===== src/rtl/dsp48e2.sv =====
// dsp48e2: behavioural DSP48E2-style slice with a 27x18 signed multiplier,
// W/X/Y/Z operand muxes and a 48-bit ALU that can split into SIMD lanes.
module dsp48e2 #(
  parameter string USE_SIMD = "ONE48",
  parameter string USE_MULT = "MULTIPLY",
  parameter int    AREG     = 1,
  parameter int    BREG     = 1,
  parameter int    CREG     = 1,
  parameter int    PREG     = 1
) (
  input  logic        clock,
  input  logic        reset,
  input  logic [29:0] a,
  input  logic [17:0] b,
  input  logic [47:0] c,
  input  logic        carryin,
  input  logic [3:0]  alumode,
  input  logic [8:0]  opmode,
  input  logic        cea,
  input  logic        ceb,
  input  logic        cec,
  input  logic        cep,
  output logic [47:0] p,
  output logic [3:0]  carryout
);
  localparam int NL = (USE_SIMD == "FOUR12") ? 4 : (USE_SIMD == "TWO24") ? 2 : 1;
  localparam int LW = 48 / NL;
  localparam bit MUL_ON = (USE_MULT == "MULTIPLY") && (USE_SIMD == "ONE48");
  logic [29:0] w_a;
  logic [17:0] w_b;
  logic [47:0] w_c, w_ab, w_m, w_pfb, w_x, w_y, w_z, w_w, w_ar, w_lg, w_alu;
  logic signed [47:0] w_ma, w_mb;
  logic [NL-1:0] w_lc;
  logic [3:0] w_co;
  logic w_arith, w_y2;
  if (AREG != 0) begin : g_areg
    logic [29:0] r_a;
    always_ff @(posedge clock or negedge reset)
      if (!reset) r_a <= '0;
      else if (cea) r_a <= a;
    assign w_a = r_a;
  end else begin : g_acomb
    assign w_a = a;
  end
  if (BREG != 0) begin : g_breg
    logic [17:0] r_b;
    always_ff @(posedge clock or negedge reset)
      if (!reset) r_b <= '0;
      else if (ceb) r_b <= b;
    assign w_b = r_b;
  end else begin : g_bcomb
    assign w_b = b;
  end
  if (CREG != 0) begin : g_creg
    logic [47:0] r_c;
    always_ff @(posedge clock or negedge reset)
      if (!reset) r_c <= '0;
      else if (cec) r_c <= c;
    assign w_c = r_c;
  end else begin : g_ccomb
    assign w_c = c;
  end
  assign w_ab = {w_a, w_b};
  assign w_ma = {{21{w_a[26]}}, w_a[26:0]};
  assign w_mb = {{30{w_b[17]}}, w_b};
  assign w_m  = MUL_ON ? w_ma * w_mb : '0;
  assign w_x = opmode[1:0] == 2'b01 ? w_m : opmode[1:0] == 2'b10 ? w_pfb : opmode[1:0] == 2'b11 ? w_ab : '0;
  assign w_y = opmode[3:2] == 2'b10 ? '1 : opmode[3:2] == 2'b11 ? w_c : '0;
  assign w_z = opmode[6:4] == 3'b010 ? w_pfb : opmode[6:4] == 3'b011 ? w_c : '0;
  assign w_w = opmode[8:7] == 2'b01 ? w_pfb : opmode[8:7] == 2'b11 ? w_c : '0;
  assign w_arith = alumode[3:2] == 2'b00;
  assign w_y2 = opmode[3:2] == 2'b10;
  // Each lane sums with 3 guard bits so no carry or borrow leaks into its neighbour.
  for (genvar i = 0; i < NL; i++) begin : g_lane
    logic [LW+2:0] w_zl, w_s, w_t, w_d, w_n;
    assign w_zl = {3'b000, w_z[i*LW +: LW]};
    assign w_s  = {3'b000, w_w[i*LW +: LW]} + {3'b000, w_x[i*LW +: LW]} + {3'b000, w_y[i*LW +: LW]}
                + {{(LW+2){1'b0}}, (i == 0) && carryin};
    assign w_t  = w_zl + w_s;
    assign w_d  = w_zl - w_s;
    assign w_n  = w_s - w_zl - {{(LW+2){1'b0}}, 1'b1};
    assign w_ar[i*LW +: LW] = alumode == 4'b0000 ? w_t[LW-1:0] : alumode == 4'b0010 ? ~w_t[LW-1:0]
                            : alumode == 4'b0011 ? w_d[LW-1:0] : w_n[LW-1:0];
    assign w_lc[i] = alumode == 4'b0011 ? w_zl >= w_s : alumode == 4'b0001 ? w_s > w_zl : |w_t[LW+2:LW];
  end
  always_comb begin
    w_co = '0;
    for (int i = 0; i < NL; i++) w_co[(i + 1) * (4 / NL) - 1] = w_lc[i] & w_arith;
  end
  always_comb begin
    case (alumode)
      4'b0100, 4'b0111: w_lg = w_y2 ? ~(w_x ^ w_z) : w_x ^ w_z;
      4'b0101, 4'b0110: w_lg = w_y2 ? w_x ^ w_z : ~(w_x ^ w_z);
      4'b1100:          w_lg = w_y2 ? w_x | w_z : w_x & w_z;
      4'b1101:          w_lg = w_y2 ? w_x | ~w_z : w_x & ~w_z;
      4'b1110:          w_lg = w_y2 ? ~(w_x | w_z) : ~(w_x & w_z);
      4'b1111:          w_lg = w_y2 ? ~w_x & w_z : ~w_x | w_z;
      default:          w_lg = '0;
    endcase
  end
  assign w_alu = w_arith ? w_ar : w_lg;
  if (PREG != 0) begin : g_preg
    logic [47:0] r_p;
    logic [3:0]  r_co;
    always_ff @(posedge clock or negedge reset)
      if (!reset) begin
        r_p  <= '0;
        r_co <= '0;
      end else if (cep) begin
        r_p  <= w_alu;
        r_co <= w_co;
      end
    assign p = r_p;
    assign carryout = r_co;
    assign w_pfb = r_p;
  end else begin : g_pcomb
    assign p = w_alu;
    assign carryout = w_co;
    assign w_pfb = '0;
  end
endmodule


===== config.mk =====
export PLATFORM = ihp-sg13g2
export DESIGN_NAME = dsp48e2
export DESIGN_NICKNAME = d
export VERILOG_FILES = /design/src/rtl/dsp48e2.sv
export SDC_FILE = /design/constraint.sdc
export NUM_CORES = 2
export LEC_CHECK = 0
export BUFFER_PORTS_ARGS = -buffer_cell sg13g2_buf_4
export CAP_MARGIN = 0
export CORE_AREA = 18 18 419 422
export DETAILED_ROUTE_END_ITERATION = 16
export DIE_AREA = 0 0 437 440
export HOLD_SLACK_MARGIN = 0.1
export PLACE_DENSITY = 0.83
export SLEW_MARGIN = 40
export SYNTH_ARGS = -nofsm -noshare
export SYNTH_HDL_FRONTEND = slang
export SYNTH_SLANG_ARGS = --single-unit

===== constraint.sdc =====
create_clock -name clock -period 8.1 [get_ports clock]
set_clock_uncertainty 0.05 [all_clocks]
set_input_delay 0.405 -clock clock [delete_from_list [all_inputs] [get_ports clock]]
set_output_delay 0.405 -clock clock [all_outputs]
set_load 0.05 [all_outputs]

Word-level counts from Yosys, hierarchy flattened:

Cells that the tools add are included.

* register bits after elaboration: 145
* output and inout port bits: 52
* input port bits: 116

* multipliers: 1
* mux-type cells: 22
* add/sub/neg operators: 7
* order comparisons: 2
* bitwise operators: 14
* eq/ne operators: 20
* reductions and logical operators: 5

Operators by type and width (count)
* two-way mux 48 bit: 19
* inverter 48 bit: 6
* one-hot mux 48 bit (6 select lines): 1
* bitwise AND 48 bit: 3
* OR 48 bit: 3
* subtractor 48 bit: 2
* adder 48 x 51 -> 51 bit: 1
* adder 50 x 1 -> 51 bit: 1
* greater-or-equal comparator 48 x 51 -> 1 bit: 1
* greater-than comparator 51 x 48 -> 1 bit: 1
* adder 49 x 48 -> 50 bit: 1
* adder 48 x 48 -> 49 bit: 1
* subtractor 48 x 1 -> 48 bit, second input constant: 1
* bitwise XOR 48 bit: 1
* multiplier 27 x 18 -> 45 bit: 1
* equality test 4 x 3 -> 1 bit, second input constant: 4
* equality test 4 bit, second input constant: 4
* equality test 2 bit, second input constant: 5
* equality test 4 x 2 -> 1 bit, second input constant: 2
* equality test 3 x 2 -> 1 bit, second input constant: 2
* equality test 2 x 1 -> 1 bit, second input constant: 2
* equality test 4 x 1 -> 1 bit, second input constant: 1
* logical NOT 4 bit: 1
* OR reduction 2 bit: 2
* 4 further kinds: 5

Longest topological paths before layout:

* depth after elaboration: 13
* gate-level depth with buffers: 76
* mapped depth without buffers: 52

Worst setup path before layout:

Ideal clock, no wire load.

* kind: register -> register
* from: register g_breg.r_b[1]
* to: register g_preg.r_p[47], in the netlist p[47]
* buffers on the path: 20
* clock period less this slack: 7.467 ns
* setup time: 0.127 ns
* path slack: 0.633 ns
* data arrival time: 7.290 ns
* cell stages (with the launch flop): 73
* path through: dfrbpq_1 -> buf_8 -> buf_8 -> buf_8 -> a22oi_1 -> o21ai_1 -> xor2_1 -> xor2_1 -> xnor2_1 -> buf_4 -> mux2_1 -> a221oi_1 -> nand4_1 -> xnor2_1 -> buf_2 -> nand3b_1 -> buf_2 -> nand4_1 -> [37 not listed] -> o21ai_1 -> nand2_1 -> a21oi_1 -> o21ai_1 -> a221oi_1 -> nand3b_1 -> buf_4 -> nand3_1 -> a21o_2 -> buf_4 -> or3_1 -> nand4_1 -> buf_4 -> a21oi_2 -> mux2_1 -> xnor2_1 -> nand2_1 -> a22oi_1

* word-level cells in the longest chain between the ends: 12

RTL lines
* start, declared: line 46 `logic [17:0] r_b;`
* start signal, assigned: line 48 `if (!reset) r_b <= '0;`
* start signal, assigned: line 49 `else if (ceb) r_b <= b;`
* branches (longest 2 deep; another with multiplier 27 x 18 -> 45 bit)
* two-way mux 48 bit *: line 67 `assign w_x = opmode[1:0] == 2'b01 ? w_m : opmode[1:0] == 2'b10 ? w_pfb : opmode[1:0] == 2'b11 ? w_ab : '0;`
* adder 48 x 48 -> 49 bit: line 77 `assign w_s = {3'b000, w_w[i*LW +: LW]} + {3'b000, w_x[i*LW +: LW]} + {3'b000, w_y[i*LW +: LW]}`
* adder 49 x 48 -> 50 bit: line 77
* adder 50 x 1 -> 51 bit: line 78 `+ {{(LW+2){1'b0}}, (i == 0) && carryin};`
* subtractor 48 bit: line 81 `assign w_n = w_s - w_zl - {{(LW+2){1'b0}}, 1'b1};`
* subtractor 48 x 1 -> 48 bit: line 81
* two-way mux 48 bit: line 83 `: alumode == 4'b0011 ? w_d[LW-1:0] : w_n[LW-1:0];`
* two-way mux 48 bit (2 in series): line 82 `assign w_ar[i*LW +: LW] = alumode == 4'b0000 ? w_t[LW-1:0] : alumode == 4'b0010 ? ~w_t[LW-1:0]`
* two-way mux 48 bit *: line 101 `assign w_alu = w_arith ? w_ar : w_lg;`
* end signal, assigned: line 110 `r_p <= w_alu;`
* end, declared: line 103 `logic [47:0] r_p;`

Every way passes the cells marked *.
A chain may end at the register's enable or synchronous reset.

Worst setup path after layout:

* from: register g_breg.r_b[5]
* to: register g_preg.r_co[3], in the netlist carryout[3]

* word-level cells in the longest chain between the ends: 11

RTL lines
* branches (longest 2 deep; another with multiplier 27 x 18 -> 45 bit)
* two-way mux 48 bit *: line 67
* adder 48 x 48 -> 49 bit *: line 77
* adder 49 x 48 -> 50 bit *: line 77
* adder 50 x 1 -> 51 bit *: line 78
* adder 48 x 51 -> 51 bit: line 79 `assign w_t = w_zl + w_s;`
* OR reduction 3 bit: line 84 `assign w_lc[i] = alumode == 4'b0011 ? w_zl >= w_s : alumode == 4'b0001 ? w_s > w_zl : |w_t[LW+2:LW];`
* two-way mux 1 bit: line 84
* two-way mux 1 bit *: line 84
* bitwise AND 1 bit *: line 88 `for (int i = 0; i < NL; i++) w_co[(i + 1) * (4 / NL) - 1] = w_lc[i] & w_arith;`
* end signal, assigned: line 111 `r_co <= w_co;`
* end, declared: line 104 `logic [3:0] r_co;`

Marked as above.

==> run_results.csv <==
group,metric,value,unit
floorplanning,nWellTaps,0,
worst_setup_path,reg2reg_from,"g_breg.r_b[5]",
flow_run,cap_violations,0,
placed_design,post-dp-hpwl,204000,um
detailed_routing,drtIter0Drc,7354,
detailed_routing,drcViolationCount,0,
worst_setup_path,timing.rr.end,"carryout[3]",
clock_network,clock-sinks,145,
clock_network,cts_tree,"done",
sta,max_slew.worst_pin.slew,772,ps
worst_setup_path,criticalPathCategory,"reg2reg",
floorplanning,num_rows,106,
worst_setup_path,arrival,8680,ps
floorplanning,pin_count,168,
detailed_routing,wl,266000,um
worst_setup_path,cp-end-kind,"flip-flop",
worst_setup_path,r2r_slack,-440,ps
grt,grt_start_max_net_pins,17,
sta,rsz0062_at_grt,"yes",
sta,setup_viol,7,
grt,antenna_found_initial,1,
logic_synthesis,netlist_instances,8879,
clock_network,insertion_delay,320,ps
grt,grt_util_all_layers,16.1,%
worst_setup_path,ff2ff_path_depth,66,
logic_synthesis,netlist_top_cells_area,"xnor2_1 (15%), o21ai_1 (10%), nand2_1 (9.6%), dfrbpq_1 (7.4%), buf_1 (6.1%)",
sta,hold_viol_final,0,
clock_network,htreeDepth,5,
clock_network,clockBufferDepth,3,
floorplanning,core,0.160,mm^2
worst_setup_path,critPathRequiredTime,8240,ps
logic_synthesis,netlist_area,0.0957,mm^2
logic_synthesis,synth_most_common_cell,"nand2_1",
sta,fin_ws,-436,ps
sta,layout_min_cycle_time,8540,ps
worst_setup_path,setup.worst_path.start,"g_breg.r_b[5]",
detailed_routing,metal4_length,48900,um
logic_synthesis,synth_largest_area_cell,"xnor2_1",
final_layout,syn2layout_area_growth,5.87,%
grt,gr-total-overflow,0,
detailed_routing,wl_metal2,114000,um
worst_setup_path,startpoint_type,"flip-flop",
logic_synthesis,syn_avg_cell_area,10.8,um^2
logic_synthesis,synth_top_area_share,15.0,%
detailed_routing,drt-vias-per-instance,7.12,
detailed_routing,dr.pass1.iters,5,
grt,grt_pass1_vias,55361,
sta,fmax,0.117,GHz
detailed_routing,ant_nets,0,
placed_design,port_buffers,164,
detailed_routing,wl_metal3,101000,um
worst_setup_path,critical_path.max_fanout,8,
final_layout,num-nets-final,9538,
sta,hold_ws,197,ps
run_status,violations,"fanout limit, setup timing",
detailed_routing,wl_per_cell,28.2,um
worst_setup_path,cp_common_cell,"o21ai_1",
run_status,outcome,"complete, but fails checks",
floorplanning,die_area,0.192,mm^2
sta,post-route-period-util,105,%
clock_network,clock-root-buffer,"buf_16",
clock_network,cts_made_buffers,49,
sta,slew_headroom,69.2,%
grt,grt_pass1_wl,379000,um
floorplanning,initial_utilization,59.7,%
floorplanning,chipHeight,440,um
min_path,min_path_type,"in2reg",
floorplanning,die_w,437,um
worst_setup_path,cp-endpoint,"carryout[3]",
logic_synthesis,synthDistinctLibCells,41,
final_layout,antenna_cells,0,
placed_design,pre_cts_ws,-378,ps
final_layout,fillers,8510,
logic_synthesis,ys_seq_area_share,7.43,%
worst_setup_path,cp_slowest_cell,"dfrbpq_2",
logic_synthesis,synth-seq-cells,145,
placed_design,gp_congestion,0.599,
logic_synthesis,yosysWarnings,1,
worst_setup_path,max_stage_delay,240,ps
logic_synthesis,synth_flop_cell,"dfrbpq_1",
sta,tns,-2170,ps
sta,drv_fanout,1,
sta,maxSlewViolCount,0,
logic_synthesis,synthTopCellsByCount,"nand2_1 (1260), o21ai_1 (1093), xnor2_1 (987)",
detailed_routing,vias,67209,
clock_network,clk_pin_slew,20,ps
final_layout,drive_gt1_share,8.25,%
==> worst min path at each step <==
stage | to | cells past startpoint | startpoint | slack (ps)
6_report | g_creg.r_c[44] | 3 | c[44] | 200
5_1_grt | g_creg.r_c[44] | 3 | c[44] | 120
4_1_cts | g_creg.r_c[25] | 3 | c[25] | 100
3_5_place_dp | g_areg.r_a[27] | 1 | g_areg.r_a[27] | 260
3_3_place_gp | g_areg.r_a[29] | 1 | g_areg.r_a[29] | 260
2_1_floorplan | g_areg.r_a[27] | 1 | g_areg.r_a[27] | 250
==> layout by cell type (no fill, tap or decap), types with 241 or more instances in the layout <==
cell	n
buf_1	1295
nand2_1	1236
o21ai_1	1093
xnor2_1	987
nor2_1	590
a21oi_1	484
a22oi_1	328
xor2_1	308
inv_1	260
and2_1	241
==> stage by stage <==
stage	area, um^2	util [%]	cells
global placement	92200	57.5	8688
detailed placement	92200	57.5	8691
global route	101000	63.2	9435
CTS	96200	60.0	8955
floorplan	95700	-	8881
finish	101000	63.2	9435
==> final cells by class <==
class / instances / area (um^2) / share of cell area (%)
timing repair buffer: 1780 / 15600 / 15.4
multi-input combinational: 7194 / 74800 / 73.9
tie: 3 / 21.8 / 0.0215
inverter: 249 / 1360 / 1.35
clock inverter: 15 / 81.6 / 0.0806
sequential: 145 / 7150 / 7.05
clock buffer: 49 / 2220 / 2.19
==> state kept, by name (all words and copies together) (netlist names) <==
register and flops:
g_breg.r_b 18, p 48, g_creg.r_c 48, carryout 1, g_areg.r_a 30
==> worst max-delay path: cells and delay by family, from the launching register on <==
family | cells | cell delay, ps
flops | 1 | 240
simple gates | 18 | 2110
compound gates | 27 | 3190
buf+inv | 14 | 1670
xor+xnor | 7 | 1150
==> repair_timing <==
item / 4_1_cts / 5_1_grt
endpoints found under the setup margin: 7 / 13
gates cloned: 0 / 0
endpoints found under the hold margin: 0 / 5
resized for setup: 46 / 332
setup buffers: 200 / 486
hold buffers: 0 / 5
pin swaps: 117 / 511
==> cell families (layout without fill, tap and decap cells) <==
group	count (synthesis)	count (layout)	synth area share, %
xor gates and xnor gates	1295	1295	19.6
AOI/OAI and AO/OA	2348	2348	24.7
DFF	145	145	7.43
other	1	3	0.00759
buffers and inverters	1539	2093	15.0
and+or+nand+nor	3374	3374	29.9
muxes	177	177	3.36
==> per-layer routing <==
layer | up-vias | part of all wire [%] | GRT usage [%]
Metal1 | 30660 | - | -
Metal2 | 29928 | 43 | 40.2
Metal3 | 6359 | 38 | 22.5
Metal4 | 262 | 18 | 3.58
Metal5 | - | 0.66 | 0.0212
Power is not shown: default switching activity piles up to over one toggle a cycle in this logic, so the estimate is an artifact.
